This run uses the IHP SG13G2 PDK with a modified .lib file. The gates' delay, capacitance and power values were changed, so the results differ from those of the original IHP SG13G2. The other PDK files (.lef, .gds, wire RC) are unchanged.

**config.mk**
```make
export PLATFORM = ihp-sg13g2
export DESIGN_NAME = fetch_unit
export DESIGN_NICKNAME = d
export VERILOG_FILES = /design/src/rtl/cpu_types_pkg.sv /design/src/rtl/fetch_pc_sel.sv /design/src/rtl/fetch_unit.sv
export SDC_FILE = /design/constraint.sdc
export NUM_CORES = 1
export LEC_CHECK = 0
export BUFFER_PORTS_ARGS = -buffer_cell sg13g2_buf_1
export CAP_MARGIN = 20
export CORE_MARGIN = 20
export CORE_UTILIZATION = 48
export CTS_BUF_LIST = sg13g2_buf_4
export CTS_CLUSTER_DIAMETER = 200
export DETAILED_ROUTE_END_ITERATION = 16
export HOLD_SLACK_MARGIN = 0.12
export LIB_FILES = /design/modified/sg13g2_stdcell_typ_1p20V_25C.lib
export PLACE_DENSITY = 0.89
export SLEW_MARGIN = 5
export SYNTH_ARGS = -nofsm -noshare
export SYNTH_HDL_FRONTEND = slang
export SYNTH_SLANG_ARGS = --single-unit
export TNS_END_PERCENT = 30
```
**constraint.sdc**
```tcl
create_clock -name CLK -period 2.56 [get_ports CLK]
set_input_delay 0.384 -clock CLK [delete_from_list [all_inputs] [get_ports CLK]]
set_output_delay 0.384 -clock CLK [all_outputs]
set_load 0.01 [all_outputs]
```
**src/rtl/cpu_types_pkg.sv**
```systemverilog
// cpu_types_pkg: shared word type, fetch FSM states and PC increment
package cpu_types_pkg;
  typedef logic [31:0] word_t;
  typedef enum logic [1:0] {RUN = 2'd0, HOLD = 2'd1, HALTED = 2'd2} fetch_state_t;
  localparam word_t PC_STEP = 32'd4;
endpackage

```
**src/rtl/fetch_pc_sel.sv**
```systemverilog
// fetch_pc_sel: priority next-PC/next-state mux and IF/ID strobe decode (FETCH_BUF_EN enables HOLD)
module fetch_pc_sel
  import cpu_types_pkg::*;
(
  input  fetch_state_t state,
  input  word_t        pc,
  input  logic         ihit,
  input  logic         stall,
  input  logic         id_jump,
  input  word_t        id_target,
  input  logic         ex_redirect,
  input  word_t        ex_target,
  input  logic         halt,
  output word_t        pc_d,
  output fetch_state_t state_d,
  output logic         ifw,
  output logic         ifrst
);
  // halt > ex_redirect > stall > id_jump > sequential; a buffered word counts as a hit
  always_comb begin
    pc_d = pc;
    state_d = RUN;
    ifw = 1'b0;
    ifrst = 1'b0;
    if (state == HALTED || halt) begin
      state_d = HALTED;
      ifrst = 1'b1;
    end else if (ex_redirect) begin
      pc_d = {ex_target[31:2], 2'b00};
      ifrst = 1'b1;
    end else if (stall) begin
`ifdef FETCH_BUF_EN
      state_d = (state == HOLD || ihit) ? HOLD : RUN;
`else
      state_d = RUN;
`endif
    end else if (id_jump) begin
      pc_d = {id_target[31:2], 2'b00};
      ifrst = 1'b1;
    end else if (ihit || state == HOLD) begin
      pc_d = pc + PC_STEP;
      ifw = 1'b1;
    end
  end
endmodule

```
**src/rtl/fetch_unit.sv**
```systemverilog
// fetch_unit: MIPS IF stage holding PC, state and optional one-entry fetch buffer (FETCH_BUF_EN)
module fetch_unit
  import cpu_types_pkg::*;
#(
  parameter word_t PC_INIT = 32'h0000_0000
) (
  input  logic  CLK,
  input  logic  RST,
  input  logic  ihit,
  input  word_t iload,
  output logic  imemREN,
  output word_t imemaddr,
  input  logic  stall,
  input  logic  id_jump,
  input  word_t id_target,
  input  logic  ex_redirect,
  input  word_t ex_target,
  input  logic  halt,
  output word_t ifinstr,
  output word_t ifJALjump_addr,
  output logic  ifW,
  output logic  ifRST
);
  fetch_state_t state_q, state_d;
  word_t pc_q, pc_d;
  logic ifw, ifrst;
  word_t held_word;

  fetch_pc_sel u_sel (
    .state(state_q), .pc(pc_q), .ihit(ihit), .stall(stall),
    .id_jump(id_jump), .id_target(id_target),
    .ex_redirect(ex_redirect), .ex_target(ex_target), .halt(halt),
    .pc_d(pc_d), .state_d(state_d), .ifw(ifw), .ifrst(ifrst)
  );

  // state and PC registers; reset restarts fetch at PC_INIT
  always_ff @(posedge CLK or posedge RST) begin
    if (RST) begin
      state_q <= RUN;
      pc_q <= PC_INIT;
    end else begin
      state_q <= state_d;
      pc_q <= pc_d;
    end
  end

`ifdef FETCH_BUF_EN
  word_t buf_q, buf_d;

  // capture the hit word when a stall moves RUN into HOLD
  always_comb buf_d = (state_q == RUN && state_d == HOLD) ? iload : buf_q;

  // buffer contents are only meaningful in HOLD, so reset just clears them
  always_ff @(posedge CLK or posedge RST) begin
    if (RST) buf_q <= '0;
    else buf_q <= buf_d;
  end

  assign held_word = buf_q;
`else
  assign held_word = '0;
`endif

  // reset overrides every strobe; word source follows the state
  always_comb begin
    imemaddr = pc_q;
    ifJALjump_addr = pc_q + PC_STEP;
    imemREN = !RST && state_q == RUN;
    ifW = !RST && ifw;
    ifRST = RST || ifrst;
    ifinstr = RST ? '0 : state_q == RUN ? iload : state_q == HOLD ? held_word : '0;
  end
endmodule

```
**ihp-sg13g2_excerpts/config.mk**
```make
# From ihp-sg13g2/config.mk (excerpt)
# The design's config.mk overrides what is set with ?=.
export DONT_USE_CELLS += \
sg13g2_lgcp_1 \
sg13g2_sighold \
sg13g2_slgcp_1 \
sg13g2_dfrbp_2
export IO_PLACER_V ?= Metal2
export IO_PLACER_H ?= Metal3
export MIN_ROUTING_LAYER    ?= Metal2
export MAX_ROUTING_LAYER    ?= Metal5
```
**ihp-sg13g2_excerpts/tech.lef**
```lef
# From ihp-sg13g2/lef/sg13g2_tech.lef (excerpt)
LAYER Metal2
  TYPE ROUTING ;
  DIRECTION VERTICAL ;
  PITCH 0.48 ;
  WIDTH 0.20 ;
END Metal2
LAYER Metal3
  TYPE ROUTING ;
  DIRECTION HORIZONTAL ;
  PITCH 0.42 ;
  WIDTH 0.20 ;
END Metal3
LAYER Metal4
  TYPE ROUTING ;
  DIRECTION VERTICAL ;
  PITCH 0.48 ;
  WIDTH 0.20 ;
END Metal4
LAYER Metal5
  TYPE ROUTING ;
  DIRECTION HORIZONTAL ;
  PITCH 0.42 ;
  WIDTH 0.20 ;
END Metal5
# From ihp-sg13g2/lef/sg13g2_stdcell.lef (excerpt)
SITE CoreSite
  CLASS CORE ;
  SIZE 0.48 BY 3.78 ;
END CoreSite
```
**ihp-sg13g2_excerpts/setRC.tcl**
```tcl
# From ihp-sg13g2/setRC.tcl (excerpt)
# Resistance in kohm and capacitance in pF, per um of wire. Final timing uses extracted values instead.
set_layer_rc -layer Metal2 -resistance 2.53519E-03 -capacitance 1.69121E-04
set_layer_rc -layer Metal3 -resistance 1.54329E-03 -capacitance 1.82832E-04
set_layer_rc -layer Metal4 -resistance 6.31424E-04 -capacitance 1.66454E-04
set_layer_rc -layer Metal5 -resistance 6.84051E-04 -capacitance 8.57431E-05
set_wire_rc -signal -resistance 2.07259E-03 -capacitance 1.73072E-04
set_wire_rc -clock -resistance 2.48603E-03 -capacitance 1.44812E-04
```
**ihp-sg13g2_excerpts/modified/cells.lib**
```liberty
/* Modified .lib (not the original IHP SG13G2 values) */
/* An excerpt, not the whole library; the values are the modified ones that the flow read. Cells:
   for some kinds of gate, the type with the most total area after synthesis of run 1. It also
   covers part of the worst setup path after layout of run 1. Delay tables are given for some arcs
   of that path, cut to the rows and columns near its slews and loads. Where several tables fit an
   arc's edges, the slowest sets its delay; tables that set no delay on this path are left out.
   Further tables are examples, with their first few index points only. Other cells, attributes and
   tables are omitted. */
/* /design/modified/sg13g2_stdcell_typ_1p20V_25C.lib (modified) */
library (sg13g2_stdcell_typ_1p20V_25C) {
  delay_model : table_lookup;
  capacitive_load_unit (1,pf);
  leakage_power_unit : "1pW";
  time_unit : "1ns";
  voltage_unit : "1V";
  input_threshold_pct_fall : 50;
  input_threshold_pct_rise : 50;
  nom_voltage : 1.2;
  output_threshold_pct_fall : 50;
  output_threshold_pct_rise : 50;
  slew_lower_threshold_pct_fall : 20;
  slew_lower_threshold_pct_rise : 20;
  slew_upper_threshold_pct_fall : 80;
  slew_upper_threshold_pct_rise : 80;
  power_lut_template (POWER_7x7ds1) {
    variable_1 : input_transition_time;
    variable_2 : total_output_net_capacitance;
  }
  lu_table_template (TIMING_DELAY_7x7ds1) {
    variable_1 : input_net_transition;
    variable_2 : total_output_net_capacitance;
  }
  power_lut_template (passive_POWER_7x1ds1) {
    variable_1 : input_transition_time;
  }
  cell (sg13g2_a221oi_1) {
    area : 14.5152;
    cell_leakage_power : 165.749;
    pin (Y) {
      direction : "output";
      function : "!((A1*A2)+(B1*B2)+C1)";
      max_capacitance : 0.3;
      timing () {
        related_pin : "A1";
        timing_sense : negative_unate;
        timing_type : combinational;
        cell_rise (TIMING_DELAY_7x7ds1) {
          index_1 ("0.0186, 0.0966");
          index_2 ("0.001, 0.0234, 0.039");
          values ( \
            "0.104654, 0.301203, 0.436023", \
            "0.132434, 0.331044, 0.466199" \
          );
        }
      }
    }
    pin (A1) {
      direction : "input";
      capacitance : 0.00284789;
      rise_capacitance : 0.0028236;
      fall_capacitance : 0.00287218;
    }
    pin (A2) {
      direction : "input";
      capacitance : 0.00288237;
      rise_capacitance : 0.00292873;
      fall_capacitance : 0.00283602;
    }
    pin (B1) {
      direction : "input";
      capacitance : 0.00280755;
      rise_capacitance : 0.00279956;
      fall_capacitance : 0.00281554;
    }
    pin (B2) {
      direction : "input";
      capacitance : 0.00289977;
      rise_capacitance : 0.00296184;
      fall_capacitance : 0.0028377;
    }
    pin (C1) {
      direction : "input";
      capacitance : 0.00274166;
      rise_capacitance : 0.00281604;
      fall_capacitance : 0.00266729;
    }
  }
  cell (sg13g2_and2_1) {
    area : 9.072;
    cell_leakage_power : 236.689;
    pin (X) {
      direction : "output";
      function : "(A*B)";
      max_capacitance : 0.3;
      timing () {
        related_pin : "A";
        timing_sense : positive_unate;
        timing_type : combinational;
        cell_rise (TIMING_DELAY_7x7ds1) {
          index_1 ("0.0186, 0.0966, 0.174");
          index_2 ("0.001, 0.0234, 0.039");
          values ( \
            "0.0716013, 0.145889, 0.193088", \
            "0.106366, 0.181705, 0.228822", \
            "0.12918, 0.205411, 0.252772" \
          );
        }
      }
      internal_power () {
        related_pin : "B";
        rise_power (POWER_7x7ds1) {
          index_1 ("0.0186, 0.0966, 0.174");
          index_2 ("0.001, 0.0234");
          values ( \
            "0.00651595, 0.00685155", \
            "0.00631038, 0.0066108", \
            "0.00627293, 0.00652335" \
          );
        }
      }
    }
    pin (A) {
      direction : "input";
      capacitance : 0.00216118;
      rise_capacitance : 0.00216271;
      fall_capacitance : 0.00215963;
    }
    pin (B) {
      direction : "input";
      capacitance : 0.0021557;
      rise_capacitance : 0.00220107;
      fall_capacitance : 0.00211033;
    }
  }
  cell (sg13g2_buf_1) {
    area : 7.2576;
    cell_leakage_power : 166.579;
    pin (X) {
      direction : "output";
      function : "A";
      max_capacitance : 0.3;
      timing () {
        related_pin : "A";
        timing_sense : positive_unate;
        timing_type : combinational;
        cell_rise (TIMING_DELAY_7x7ds1) {
          index_1 ("0.0186, 0.0966, 0.174, 0.3294");
          index_2 ("0.0234, 0.039");
          values ( \
            "0.092252, 0.127113", \
            "0.119382, 0.1543", \
            "0.136623, 0.171474", \
            "0.162163, 0.196949" \
          );
        }
        cell_fall (TIMING_DELAY_7x7ds1) {
          index_1 ("0.0186, 0.0966");
          index_2 ("0.001, 0.0234");
          values ( \
            "0.0421586, 0.0863128", \
            "0.068385, 0.113709" \
          );
        }
      }
    }
    pin (A) {
      direction : "input";
      capacitance : 0.00165227;
      rise_capacitance : 0.00167369;
      fall_capacitance : 0.00163086;
    }
  }
  cell (sg13g2_dfrbpq_1) {
    area : 48.9888;
    cell_leakage_power : 597.304;
    pin (Q) {
      direction : "output";
      function : "IQ";
      max_capacitance : 0.3;
      timing () {
        related_pin : "CLK";
        timing_sense : non_unate;
        timing_type : rising_edge;
        cell_rise (TIMING_DELAY_7x7ds1) {
          index_1 ("0.0186, 0.0966");
          index_2 ("0.0234, 0.039");
          values ( \
            "0.214909, 0.256926", \
            "0.251911, 0.29404" \
          );
        }
      }
    }
    pin (CLK) {
      direction : "input";
      capacitance : 0.00188338;
      rise_capacitance : 0.00201916;
      fall_capacitance : 0.00172498;
      internal_power () {
        rise_power (passive_POWER_7x1ds1) {
          index_1 ("0.0186, 0.0966, 0.174");
          values ( \
            "0.0150236, 0.0144983, 0.0145342" \
          );
        }
      }
    }
    pin (D) {
      direction : "input";
      capacitance : 0.000965342;
      rise_capacitance : 0.00095848;
      fall_capacitance : 0.00097221;
    }
    pin (RESET_B) {
      direction : "input";
      capacitance : 0.00345893;
      rise_capacitance : 0.00346568;
      fall_capacitance : 0.0034533;
    }
    ff (IQ,IQN) {
      clear : "RESET_B'";
      clocked_on : "CLK";
      next_state : "D";
    }
  }
  cell (sg13g2_inv_1) {
    area : 5.4432;
    cell_leakage_power : 79.384;
    pin (Y) {
      direction : "output";
      function : "!(A)";
      max_capacitance : 0.3;
      timing () {
        related_pin : "A";
        timing_sense : negative_unate;
        timing_type : combinational;
        cell_rise (TIMING_DELAY_7x7ds1) {
          index_1 ("0.0186, 0.0966");
          index_2 ("0.001, 0.0234");
          values ( \
            "0.0158348, 0.0653706", \
            "0.0306717, 0.0980818" \
          );
        }
      }
    }
    pin (A) {
      direction : "input";
      capacitance : 0.00192119;
      rise_capacitance : 0.00195586;
      fall_capacitance : 0.00188653;
    }
  }
  cell (sg13g2_mux2_1) {
    area : 18.144;
    cell_leakage_power : 258.656;
    pin (X) {
      direction : "output";
      function : "(!S*A0)+(S*A1)";
      max_capacitance : 0.3;
      timing () {
        related_pin : "A0";
        timing_sense : positive_unate;
        timing_type : combinational;
        cell_rise (TIMING_DELAY_7x7ds1) {
          index_1 ("0.0186, 0.0966, 0.174");
          index_2 ("0.001, 0.0234, 0.039");
          values ( \
            "0.0660981, 0.125182, 0.16232", \
            "0.0958103, 0.155173, 0.192392", \
            "0.116029, 0.176139, 0.213477" \
          );
        }
      }
    }
    pin (A0) {
      direction : "input";
      capacitance : 0.00233566;
      rise_capacitance : 0.00237133;
      fall_capacitance : 0.00229999;
    }
    pin (A1) {
      direction : "input";
      capacitance : 0.00242307;
      rise_capacitance : 0.0024586;
      fall_capacitance : 0.00238755;
    }
    pin (S) {
      direction : "input";
      capacitance : 0.00424226;
      rise_capacitance : 0.00428114;
      fall_capacitance : 0.00420339;
    }
  }
  cell (sg13g2_nand4_1) {
    area : 10.8864;
    cell_leakage_power : 115.38;
    pin (Y) {
      direction : "output";
      function : "!(A*B*C*D)";
      max_capacitance : 0.3;
      timing () {
        related_pin : "A";
        timing_sense : negative_unate;
        timing_type : combinational;
        cell_fall (TIMING_DELAY_7x7ds1) {
          index_1 ("0.0966, 0.174");
          index_2 ("0.001, 0.0234, 0.039, 0.0648");
          values ( \
            "0.0649614, 0.210211, 0.306123, 0.464273", \
            "0.0793283, 0.236141, 0.332657, 0.49087" \
          );
        }
      }
      timing () {
        related_pin : "D";
        timing_sense : negative_unate;
        timing_type : combinational;
        cell_fall (TIMING_DELAY_7x7ds1) {
          index_1 ("0.0966, 0.174");
          index_2 ("0.001, 0.0234");
          values ( \
            "0.0848593, 0.226188", \
            "0.09867, 0.24448" \
          );
        }
      }
    }
    pin (A) {
      direction : "input";
      capacitance : 0.00192359;
      rise_capacitance : 0.00194465;
      fall_capacitance : 0.00190252;
    }
    pin (B) {
      direction : "input";
      capacitance : 0.00201693;
      rise_capacitance : 0.00208168;
      fall_capacitance : 0.00195217;
    }
    pin (C) {
      direction : "input";
      capacitance : 0.00202948;
      rise_capacitance : 0.00210274;
      fall_capacitance : 0.00195621;
    }
    pin (D) {
      direction : "input";
      capacitance : 0.00200956;
      rise_capacitance : 0.00209125;
      fall_capacitance : 0.00192787;
    }
  }
  cell (sg13g2_nor2_1) {
    area : 7.2576;
    cell_leakage_power : 124.385;
    pin (Y) {
      direction : "output";
      function : "!(A+B)";
      max_capacitance : 0.3;
    }
    pin (A) {
      direction : "input";
      capacitance : 0.00279743;
      rise_capacitance : 0.00277121;
      fall_capacitance : 0.00282365;
    }
    pin (B) {
      direction : "input";
      capacitance : 0.00268554;
      rise_capacitance : 0.00275335;
      fall_capacitance : 0.00261771;
    }
  }
  cell (sg13g2_nor4_2) {
    area : 21.7728;
    pin (Y) {
      direction : "output";
      function : "!(A+B+C+D)";
      max_capacitance : 0.6;
      timing () {
        related_pin : "B";
        timing_sense : negative_unate;
        timing_type : combinational;
        cell_rise (TIMING_DELAY_7x7ds1) {
          index_1 ("0.3294, 0.6408");
          index_2 ("0.001, 0.0468");
          values ( \
            "0.157352, 0.431854", \
            "0.182607, 0.497763" \
          );
        }
      }
    }
    pin (A) {
      direction : "input";
      capacitance : 0.00529817;
      rise_capacitance : 0.00523696;
      fall_capacitance : 0.00535937;
    }
    pin (B) {
      direction : "input";
      capacitance : 0.00525979;
      rise_capacitance : 0.00524383;
      fall_capacitance : 0.00527574;
    }
    pin (C) {
      direction : "input";
      capacitance : 0.0052183;
      rise_capacitance : 0.00524414;
      fall_capacitance : 0.00519245;
    }
    pin (D) {
      direction : "input";
      capacitance : 0.00509125;
      rise_capacitance : 0.00526119;
      fall_capacitance : 0.00492132;
    }
  }
  cell (sg13g2_o21ai_1) {
    area : 9.072;
    cell_leakage_power : 150.702;
    pin (Y) {
      direction : "output";
      function : "!((A1+A2)*B1)";
      max_capacitance : 0.3;
      timing () {
        related_pin : "A1";
        timing_sense : negative_unate;
        timing_type : combinational;
        cell_rise (TIMING_DELAY_7x7ds1) {
          index_1 ("0.0186, 0.0966");
          index_2 ("0.001, 0.0234, 0.039");
          values ( \
            "0.0561469, 0.187847, 0.278027", \
            "0.0800926, 0.215067, 0.305484" \
          );
        }
      }
      internal_power () {
        related_pin : "B1";
        rise_power (POWER_7x7ds1) {
          index_1 ("0.0186, 0.0966");
          index_2 ("0.001, 0.0234");
          values ( \
            "0.00193328, 0.00251954", \
            "0.0017582, 0.0022501" \
          );
        }
      }
    }
    pin (A1) {
      direction : "input";
      capacitance : 0.00229265;
      rise_capacitance : 0.00235564;
      fall_capacitance : 0.00222967;
    }
    pin (A2) {
      direction : "input";
      capacitance : 0.00227161;
      rise_capacitance : 0.00239873;
      fall_capacitance : 0.00214449;
    }
    pin (B1) {
      direction : "input";
      capacitance : 0.00218255;
      rise_capacitance : 0.00224374;
      fall_capacitance : 0.00212136;
    }
  }
  cell (sg13g2_or2_1) {
    area : 9.072;
    cell_leakage_power : 153.959;
    pin (X) {
      direction : "output";
      function : "(A+B)";
      max_capacitance : 0.3;
      timing () {
        related_pin : "A";
        timing_sense : positive_unate;
        timing_type : combinational;
        cell_rise (TIMING_DELAY_7x7ds1) {
          index_1 ("0.0186, 0.0966");
          index_2 ("0.001, 0.0234");
          values ( \
            "0.043966, 0.095426", \
            "0.0729537, 0.124822" \
          );
        }
      }
    }
    pin (A) {
      direction : "input";
      capacitance : 0.00244406;
      rise_capacitance : 0.00243471;
      fall_capacitance : 0.00245341;
    }
    pin (B) {
      direction : "input";
      capacitance : 0.00227415;
      rise_capacitance : 0.00232547;
      fall_capacitance : 0.00222282;
    }
  }
  cell (sg13g2_tielo) {
    area : 7.2576;
    cell_leakage_power : 57.848;
    pin (L_LO) {
      direction : "output";
      function : "0";
    }
  }
  cell (sg13g2_xnor2_1) {
    area : 14.5152;
    pin (Y) {
      direction : "output";
      function : "!(A^B)";
      max_capacitance : 0.3;
      timing () {
        related_pin : "B";
        timing_sense : positive_unate;
        timing_type : combinational;
        when : "A";
        cell_fall (TIMING_DELAY_7x7ds1) {
          index_1 ("0.0966, 0.174");
          index_2 ("0.001, 0.0234");
          values ( \
            "0.103958, 0.197621", \
            "0.124748, 0.219568" \
          );
        }
      }
    }
    pin (A) {
      direction : "input";
      capacitance : 0.00556557;
      rise_capacitance : 0.00559843;
      fall_capacitance : 0.00553271;
    }
    pin (B) {
      direction : "input";
      capacitance : 0.00503743;
      rise_capacitance : 0.00505851;
      fall_capacitance : 0.00501634;
    }
  }
  cell (sg13g2_xor2_1) {
    area : 14.5152;
    cell_leakage_power : 253.199;
    pin (X) {
      direction : "output";
      function : "(A^B)";
      max_capacitance : 0.3;
    }
    pin (A) {
      direction : "input";
      capacitance : 0.00568782;
      rise_capacitance : 0.00575551;
      fall_capacitance : 0.00562011;
    }
    pin (B) {
      direction : "input";
      capacitance : 0.00508425;
      rise_capacitance : 0.0051646;
      fall_capacitance : 0.00500391;
    }
  }
}
```
# results with the modified .lib
Word level (Yosys, flattened, before mapping)
Cells that the tools add are included.
W data, S select, Z words.
{"block": "word_totals", "output_inout_bits": 99, "memories": 0, "reg_bits": 34, "mem_bits_ro": 0, "elab_cells": 32, "inputBits": 103, "latchBits": 0, "mem_bits_rw": 0}
{"block": "classes", "bitwise": 1, "mul": 0, "muxes": 16, "reduce_logical": 9, "shifts": 0, "n_div": 0, "n_addsub": 1, "n_lt_le_gt_ge": 0, "eq_ne": 3}
{"operator": "$mux W32", "count": 6}
{"operator": "$add A32 B3 Y32 const B", "count": 1}
{"operator": "$mux W1", "count": 9}
{"operator": "$logic_or A1 B1 Y1", "count": 3}
{"operator": "$reduce_and A3 Y1", "count": 1}
{"operator": "$reduce_bool A3 Y1", "count": 1}
{"operator": "$eq A2 B1 Y1 const B", "count": 1}
{"operator": "$eq A2 B2 Y1 const B", "count": 1}
{"operator": "$logic_and A1 B1 Y1", "count": 2}
{"operator": "$logic_not A2 Y1", "count": 1}
{"operator": "$mux W2", "count": 1}
{"operator": "$ne A2 B1 Y1 const B", "count": 1}
{"operator": "$logic_not A1 Y1", "count": 1}
{"operator": "$not A1 Y1", "count": 1}

Logic depth before layout (Yosys ltp)
Gate-level depths: netlist of run 1.
{"block": "depth", "depth_word": 8, "mapped_depth": 8, "depth_no_buf": 5}

By module
Synthesis of run 1 repeated with hierarchy kept, for this count alone.
{"block": "unflattened", "hier_cells": 508, "area_unflattened_um2": 6279.2}
{"module": "fetch_pc_sel", "cells_each": 352, "seq_area_each_um2": 0.0, "area_each_um2": 3285.5, "instances": 1}
{"module": "fetch_unit", "cells_each": 156, "seq_area_each_um2": 1665.6, "area_each_um2": 2993.8, "instances": 1}

Worst setup path before layout of run 1
OpenSTA, ideal clock, no wires.
{"block": "synth_path", "kind": "reg2out", "startpoint": "reg pc_q[11], in the netlist imemaddr[11]", "endpoint": "out ifJALjump_addr[25]", "path_stages_with_launch": 5, "arrival_time_ns": 0.969, "slack_ns": 1.207, "path_buffers": 0, "required_ns": 2.176, "path_cell_list": "dfrbpq_1 nand4_1 nor4_2 and3_1 xor2_1"}
{"block": "synth_via", "elab_chain_len": 1}
{"element": "start: declaration", "line": "fetch_unit.sv:25", "text": "word_t pc_q, pc_d;"}
{"element": "start signal: assignment", "line": "fetch_unit.sv:43", "text": "pc_q <= pc_d;"}
{"element": "$add A32 B3 Y32", "line": "fetch_unit.sv:67", "text": "ifJALjump_addr = pc_q + PC_STEP;"}
{"element": "end: declaration", "line": "fetch_unit.sv:20", "text": "output word_t ifJALjump_addr,"}
Every way passes these cells.

Worst setup path after layout of run 1
{"block": "layout_path", "startpoint": "reg pc_q[2], in the netlist imemaddr[2]", "endpoint": "out ifJALjump_addr[21]"}
The elaborated chain is that of the path after synthesis.

The excerpt's cells in the synthesized netlist of run 1
{"lib_cell": "dfrbpq_1", "count": 31, "total_area_um2": 1518.7}
{"lib_cell": "and2_1", "count": 35, "total_area_um2": 317.5}
{"lib_cell": "o21ai_1", "count": 33, "total_area_um2": 299.4}
{"lib_cell": "xor2_1", "count": 15, "total_area_um2": 217.7}
{"lib_cell": "xnor2_1", "count": 14, "total_area_um2": 203.2}
{"lib_cell": "a221oi_1", "count": 13, "total_area_um2": 188.7}
{"lib_cell": "buf_1", "count": 24, "total_area_um2": 174.2}
{"lib_cell": "nand4_1", "count": 15, "total_area_um2": 163.3}
{"lib_cell": "inv_1", "count": 18, "total_area_um2": 98.0}
{"lib_cell": "nor2_1", "count": 11, "total_area_um2": 79.8}
{"lib_cell": "nor4_2", "count": 2, "total_area_um2": 43.5}
{"lib_cell": "or2_1", "count": 3, "total_area_um2": 27.2}
{"lib_cell": "mux2_1", "count": 1, "total_area_um2": 18.1}
{"lib_cell": "tielo", "count": 1, "total_area_um2": 7.3}
{"lib_cell": "types not in the excerpt (16)", "count": 118, "total_area_um2": 1190.0}
{"lib_cell": "all cells", "count": 334, "total_area_um2": 4546.7}

Slew, load and delay along the final worst setup path of run 1
Extracted parasitics: loads include the wires, and delays are computed at the effective capacitance, not at the whole load.
{"block": "layout_launch", "kind": "reg2out", "launch_clock_arrival_ns": 0.1603}
{"lib_cell": "dfrbpq_1", "pins": "CLK to Q", "edge_in_out": "rise to rise", "wire_delay_in_ns": 0.0000, "input_slew_ns": 0.0268, "fanout": 8, "output_load_pF": 0.0323, "cell_delay_ns": 0.2426, "out_arrival_ns": 0.4030}
{"lib_cell": "nand4_1", "pins": "A to Y", "edge_in_out": "rise to fall", "wire_delay_in_ns": 0.0004, "input_slew_ns": 0.1325, "fanout": 7, "output_load_pF": 0.0377, "cell_delay_ns": 0.3101, "out_arrival_ns": 0.7134}
{"lib_cell": "nor4_2", "pins": "B to Y", "edge_in_out": "fall to rise", "wire_delay_in_ns": 0.0005, "input_slew_ns": 0.3365, "fanout": 3, "output_load_pF": 0.0134, "cell_delay_ns": 0.2326, "out_arrival_ns": 0.9465}
{"lib_cell": "buf_1", "pins": "A to X", "edge_in_out": "rise to rise", "wire_delay_in_ns": 0.0002, "input_slew_ns": 0.1737, "fanout": 8, "output_load_pF": 0.0312, "cell_delay_ns": 0.1536, "out_arrival_ns": 1.1003}
{"lib_cell": "nand4_1", "pins": "D to Y", "edge_in_out": "rise to fall", "wire_delay_in_ns": 0.0003, "input_slew_ns": 0.1068, "fanout": 2, "output_load_pF": 0.0156, "cell_delay_ns": 0.1793, "out_arrival_ns": 1.2799}
{"lib_cell": "xnor2_1", "pins": "B to Y", "edge_in_out": "fall to fall", "wire_delay_in_ns": 0.0002, "input_slew_ns": 0.1630, "fanout": 1, "output_load_pF": 0.0022, "cell_delay_ns": 0.1268, "out_arrival_ns": 1.4068}
{"lib_cell": "buf_1", "pins": "A to X", "edge_in_out": "fall to fall", "wire_delay_in_ns": 0.0000, "input_slew_ns": 0.0439, "fanout": 1, "output_load_pF": 0.0120, "cell_delay_ns": 0.0725, "out_arrival_ns": 1.4793}
{"block": "layout_path_end", "arrival_time_ns": 1.4795, "required_ns": 2.1760, "slack_ns": 0.6965}

# results with the modified .lib
==> out/results.ini, run 1 <==
[placement]
place_area_um2 = 5970
io_buffers = 193
place_congestion = 0.656
place_inst = 534
pre_cts_slack_ns = 0.895
hpwl_mm = 13.6

[worst_setup_path]
crit_end = ifJALjump_addr[21]
startpoint = imemaddr[2]$_DFFE_PP0P_
r2r_end = imemaddr[21]$_DFFE_PP0P_
r2r_cells = 5
rrSetupSlack_ns = 1.14
crit_fanout = 8
crit_arrival_ns = 1.48
endpoint_kind = output port
cp.required_ns = 2.18
worst-setup-path-type = register to output port
critPathLaunchType = register
r2r_start = imemaddr[2]$_DFFE_PP0P_

[floorplanning]
placementRows = 25
die_w_um = 137
start_util = 0.496
io_pins = 202
core_um2 = 9160
tap_cells = 0
die_area_um2 = 18900
die_h_um = 137

[flow_run]
max_cap_viol_count = 0

[timing]
hold_slack_ns = 0.322
worst_pin_slew_ns = 0.337
finalCriticalPeriod_ns = 1.86
rsz0062_at_grt = false
hold_violations = 0
finalClockSkew_ns = 0.00499
setup_slack_ns = 0.697
fin_crit_sh = 0.728
relSlewSlack = 0.866
timing.fmax_mhz = 537
finalSetupViolations = 0
slew_violations = 0
drv_fanout = 0
fin_tns_setup_ns = 0

[clock_network]
cts_resized = 0
cts_setup_buffers = 0
clockRootBuffer = buf_4
cts_sinks = 31
clk_latency_ns = 0.16
cts_tree = done
cts_buffers = 9
h-tree-depth = 3
clkTransAtPathRegs_ns = 0.03
holdBufCountCts = 0
clock_path_buffers = 2

[layout]
syn_to_final_growth_pct = 34.4
nets = 648
seq_area_um2 = 1520
diodes = 0
stdcell_area_um2 = 6110
stdcell_count = 544
fill_cells = 512
multi_input_area_um2 = 2700
post-route-util = 0.667
layout-drive-gt1-share = 0.0221

[route]
vias = 3214
routedWlPerCell_um = 29.4
vias_per_cell = 5.91
first_pass_iters = 4
drc = 0
drt_iter0_markers = 258
metal4_length_um = 724
ant_nets = 0
wl_metal3_mm = 7.37
wl_mm = 16.0
wl_metal2_mm = 7.87

[global_route]
antenna_found_initial = 0
grt_pass1_wl_mm = 23.8
gr-total-overflow = 0
grt_max_degree = 9
grt_util_all_layers = 0.114
grt_pass1_vias = 3112

[logic_synthesis]
synth_seq_cells = 31
yosysWarnings = 1
avgSynthCellArea_um2 = 13.6
ys_types = 30
synth_ff_type = dfrbpq_1
syn_inst = 334
synthesis.area_um2 = 4550
yosysSeqAreaShare = 0.334

[power_and_ir_drop]
p_leak_nw = 243
ir_worst_vdd_mv = 2.52
pwr_density_cell_nw_per_um2 = 254
finalPower_mw = 1.55

[hold_path]
worstHoldPathType = register to register

[outcome]
outcome = finished clean

registers in the layout (all words and copies together), names as in the netlist:
name and cells:
state_q 1, imemaddr 30
worst max-delay path, stage by stage, from the launching register on:
cell and delay (ns):
dfrbpq_1 0.24, nand4_1 0.31, nor4_2 0.23, buf_1 0.15, nand4_1 0.18, xnor2_1 0.13, buf_1 0.07
synthesized netlist by cell type, types with 2 or more instances:
| cell type | count | share of area |
|---|---|---|
| a22oi_1 | 6 | 0.014 |
| nor2_1 | 11 | 0.018 |
| a21o_1 | 8 | 0.022 |
| xnor2_1 | 14 | 0.045 |
| and4_1 | 2 | 0.0064 |
| nand2_1 | 22 | 0.035 |
| or2_1 | 3 | 0.0060 |
| nor4_2 | 2 | 0.0096 |
| nand3_1 | 16 | 0.032 |
| buf_1 | 24 | 0.038 |
| a221oi_1 | 13 | 0.042 |
| nor2b_1 | 2 | 0.0040 |
| inv_1 | 18 | 0.022 |
| dfrbpq_1 | 31 | 0.33 |
| xor2_1 | 15 | 0.048 |
| o21ai_1 | 33 | 0.066 |
| nor4_1 | 4 | 0.0096 |
| and3_1 | 20 | 0.056 |
| a21oi_1 | 18 | 0.036 |
| nand3b_1 | 2 | 0.0056 |
| and2_1 | 35 | 0.070 |
| nand2b_1 | 13 | 0.026 |
| nand4_1 | 15 | 0.036 |
logic make-up after synthesis:
| kind of cell | share of synthesized area |
|---|---|
| DFF | 0.334 |
| xor gates and xnor gates | 0.0926 |
| muxes | 0.00399 |
| other | 0.00160 |
| AOI/OAI and AO/OA | 0.180 |
| and+or+nand+nor | 0.318 |
| buffers and inverters | 0.0702 |
cell usage in the layout, fill, tap and decap left out, types with 3 or more instances in the layout:
| cell type | n |
|---|---|
| buf_1 | 224 |
| and2_1 | 35 |
| o21ai_1 | 33 |
| dfrbpq_1 | 31 |
| nand2_1 | 22 |
| and3_1 | 20 |
| inv_1 | 19 |
| a21oi_1 | 18 |
| nand3_1 | 16 |
| nand4_1 | 15 |
| xor2_1 | 15 |
| xnor2_1 | 14 |
| nand2b_1 | 13 |
| a221oi_1 | 13 |
| nor2_1 | 11 |
| buf_4 | 9 |
| a21o_1 | 8 |
| a22oi_1 | 6 |
| nor4_1 | 4 |
| tielo | 4 |
| or2_1 | 3 |
where the power goes:
part / internal, mW / switching, mW
sequential: 0.980 / 0.0507
combinational: 0.134 / 0.138
clock: 0.149 / 0.0994
total: 1.26 / 0.288
area by class of cell:
class,count,area share
clock inverter,1,0.000891
sequential,31,0.249
timing repair buffer,224,0.266
tie,4,0.00475
inverter,18,0.0160
multi-input combinational,257,0.442
clock buffer,9,0.0214
how the worst min path moves through the flow:
| stage | slack (ns) | to | depth (start not counted) | start |
|---|---|---|---|---|
| after floorplan | 0.29 | imemaddr[15]$_DFFE_PP0P_ | 2 | imemaddr[15]$_DFFE_PP0P_ |
| after global placement | 0.29 | imemaddr[15]$_DFFE_PP0P_ | 2 | imemaddr[15]$_DFFE_PP0P_ |
| after detailed placement | 0.30 | imemaddr[5]$_DFFE_PP0P_ | 2 | imemaddr[5]$_DFFE_PP0P_ |
| after CTS | 0.32 | imemaddr[3]$_DFFE_PP0P_ | 2 | imemaddr[3]$_DFFE_PP0P_ |
| after global routing | 0.34 | imemaddr[3]$_DFFE_PP0P_ | 2 | imemaddr[3]$_DFFE_PP0P_ |
| final | 0.32 | imemaddr[3]$_DFFE_PP0P_ | 2 | imemaddr[3]$_DFFE_PP0P_ |
per-layer routing:
metal,share of wire,global-route usage,vias up
Metal1,-,-,1612
Metal2,0.49,0.288,1480
Metal3,0.46,0.179,122
Metal4,0.045,0.00197,0
Metal5,0,0,-
No activity file was read; power rests on OpenSTA's default activity.
==> run 2: changes to the inputs <==
--- a/config.mk
+++ b/config.mk
@@ -8,13 +8,13 @@
 export BUFFER_PORTS_ARGS = -buffer_cell sg13g2_buf_1
 export CAP_MARGIN = 20
 export CORE_MARGIN = 20
-export CORE_UTILIZATION = 48
+export CORE_UTILIZATION = 45
 export CTS_BUF_LIST = sg13g2_buf_4
 export CTS_CLUSTER_DIAMETER = 200
 export DETAILED_ROUTE_END_ITERATION = 16
 export HOLD_SLACK_MARGIN = 0.12
 export LIB_FILES = /design/modified/sg13g2_stdcell_typ_1p20V_25C.lib
-export PLACE_DENSITY = 0.89
+export PLACE_DENSITY = 0.84
 export SLEW_MARGIN = 5
 export SYNTH_ARGS = -nofsm -noshare
 export SYNTH_HDL_FRONTEND = slang
==> constraint.sdc (replaced) <==
create_clock -name CLK -period 1.76 [get_ports CLK]
set_input_delay 0.264 -clock CLK [delete_from_list [all_inputs] [get_ports CLK]]
set_output_delay 0.264 -clock CLK [all_outputs]
set_load 0.01 [all_outputs]
# results with the modified .lib
==> run 2 against run 1 <==
Effect of this change: combinational power grew 45%; wire length down 2.2%; critical path depth unchanged; global-route usage down 0.74 points; register-to-register slack got worse by 0.66 ns; critical endpoint unchanged; clock power rose by 44%; total power up 45%; first-iteration DRC count rose by 16%; via count fell by 1.6%.
==> out/results.ini, run 2 (synthesis results as in run 1) <==
[global_route]
grt_max_degree = 9  ; unchanged
grt.busiest_layer = Metal2
antenna_found_initial = 0  ; unchanged
grt_pass1_wl_mm = 22.9  ; -3.5%
grt_util_all_layers = 0.106  ; -0.00744
grt_use_metal2 = 0.264  ; -0.0245
use_metal4 = 0.00525  ; +0.00328
gr-total-overflow = 0  ; unchanged
grt_pass1_vias = 3136  ; +0.77%
grt_util_metal3 = 0.169  ; -0.0100

[route]
drc = 0  ; unchanged
ant_nets = 0  ; unchanged
drt_iter0_markers = 298  ; +16%
wl_mm = 15.6  ; -2.2%
vias_per_cell = 5.76  ; -2.5%
vias = 3163  ; -1.6%
routedWlPerCell_um = 28.5  ; -3.0%
first_pass_iters = 4  ; unchanged

[layout]
layout_common_cells = buf_1, and2_1, o21ai_1
diodes = 0  ; unchanged
fill_cells = 536  ; +4.7%
stdcell_area_um2 = 6150  ; +0.59%
final_common_cell = buf_1
syn_to_final_growth_pct = 35.2
nets = 653  ; +0.77%
stdcell_count = 549  ; +0.92%
layout-drive-gt1-share = 0.0219  ; -0.000201
largest_register_ffs = 30  ; unchanged

[clock_network]
cts_resized = 0  ; unchanged
h-tree-depth = 3  ; unchanged
clkTransAtPathRegs_ns = 0.03  ; about the same
cts_setup_buffers = 0  ; unchanged
cts_buffers = 9  ; unchanged
cts_tree = done
clk_latency_ns = 0.16  ; about the same
clockRootBuffer = buf_4
clock_path_buffers = 2  ; unchanged
cts_sinks = 31  ; unchanged
holdBufCountCts = 0  ; unchanged

[power_and_ir_drop]
p_comb_frac = 0.175  ; about the same
ir_worst_vdd_mv = 3.03  ; +20%
pwr_density_cell_nw_per_um2 = 366  ; +44%
p_leak_nw = 259  ; +6.9%
p_sw_frac = 0.182  ; -0.00337
p_int_mw = 1.84  ; +46%
clkPwrFrac = 0.159  ; about the same
power_frac_seq = 0.665  ; about the same
power_switching_mw = 0.410  ; +42%

[worst_setup_path]
crit_arrival_ns = 1.31  ; -0.17 ns
r2r_cells = 5  ; unchanged
rrSetupSlack_ns = 0.48  ; -0.66 ns
startpoint = imemaddr[2]$_DFFE_PP0P_
critPathLaunchType = register
endpoint_kind = output port
worst-setup-path-type = register to output port
crit_fanout = 8  ; unchanged
r2r_start = imemaddr[2]$_DFFE_PP0P_
cp.required_ns = 1.50  ; -0.68 ns

[placement]
place_area_um2 = 6010  ; +0.61%
hpwl_mm = 13.4  ; -0.96%
place_congestion = 0.648  ; -1.2%
place_inst = 539  ; +0.94%
io_buffers = 193  ; unchanged

[timing]
finalClockSkew_ns = 0.00600  ; +0.00100 ns
slew_violations = 0  ; unchanged
finalCriticalPeriod_ns = 1.58
finalSetupViolations = 0  ; unchanged
timing.fmax_mhz = 634
hold_violations = 0  ; unchanged
fin_crit_sh = 0.897
relSlewSlack = 0.869  ; +0.00280
worst_pin_slew_ns = 0.330  ; -0.00703 ns
drv_fanout = 0  ; unchanged
rsz0062_at_grt = false
fin_tns_setup_ns = 0  ; unchanged
hold_slack_ns = 0.283  ; -0.0390 ns

[floorplanning]
placementRows = 25  ; unchanged
tap_cells = 0  ; unchanged
start_util = 0.480  ; -0.0166
die_area_um2 = 19700  ; +4.7%
die_h_um = 141  ; +2.3%
io_pins = 202  ; unchanged
core_um2 = 9480  ; +3.5%
die_w_um = 141  ; +2.3%

[hold_path]
min_from = id_target[23]
whs_path_depth = 3  ; +1
worstHoldPathType = primary input to register

[flow_run]
max_cap_viol_count = 0  ; unchanged

[outcome]
outcome = finished clean

run 2: cell count changes in the layout (fill, tap and decap cells not counted):
cell / before / now
buf_1: 224 / 229
run 2: layout make-up:
class,instances,area [um2],share of cell area
Clock buffer,9,131,0.0213
Clock inverter,1,5.44,0.000886
Inverter,18,98.0,0.0159
Multi-Input combinational cell,257,2700,0.440
Sequential cell,31,1520,0.247
Tie cell,4,29.0,0.00472
Timing Repair Buffer,229,1660,0.270
run 2: path summary, 6_finish.rpt:
check / end
max: ifJALjump_addr[21]
max reg2reg: imemaddr[21]$_DFFE_PP0P_
min in group asynchronous: imemaddr[21]$_DFFE_PP0P_
max in group asynchronous: imemaddr[24]$_DFFE_PP0P_
min reg2reg: imemaddr[15]$_DFFE_PP0P_
min: imemaddr[23]$_DFFE_PP0P_
run 2: layer usage:
layer   up-vias  wire length (um)
Metal4        2               815
Metal3      121              7430
Metal2     1415              7340
Metal1     1625                 -
Metal5        -                42
run 2: power by group through the flow:
stage	Combinational, mW	Clock, mW	Sequential (mW)
floorplan	0.196	0	1.50
finish	0.394	0.358	1.50
global placement	0.388	0	1.50
global route	0.435	0.388	1.51
CTS	0.398	0.362	1.50
detailed placement	0.395	0	1.50
run 2: stage by stage:
stage | utilization | power [mW] | setup slack [ns]
after floorplan | - | 1.70 | 0.527
after global placement | 0.634 | 1.89 | 0.394
after detailed placement | 0.634 | 1.90 | 0.363
after CTS | 0.648 | 2.25 | 0.177
after global routing | 0.648 | 2.33 | 0.0490
final | 0.648 | 2.25 | 0.182
run 2: worst max-delay path: stages (launching register included):
cell	delay [ns]
dfrbpq_1	0.24
nand4_1	0.18
nor4_2	0.22
buf_1	0.15
nand4_1	0.15
xnor2_1	0.12
buf_1	0.08
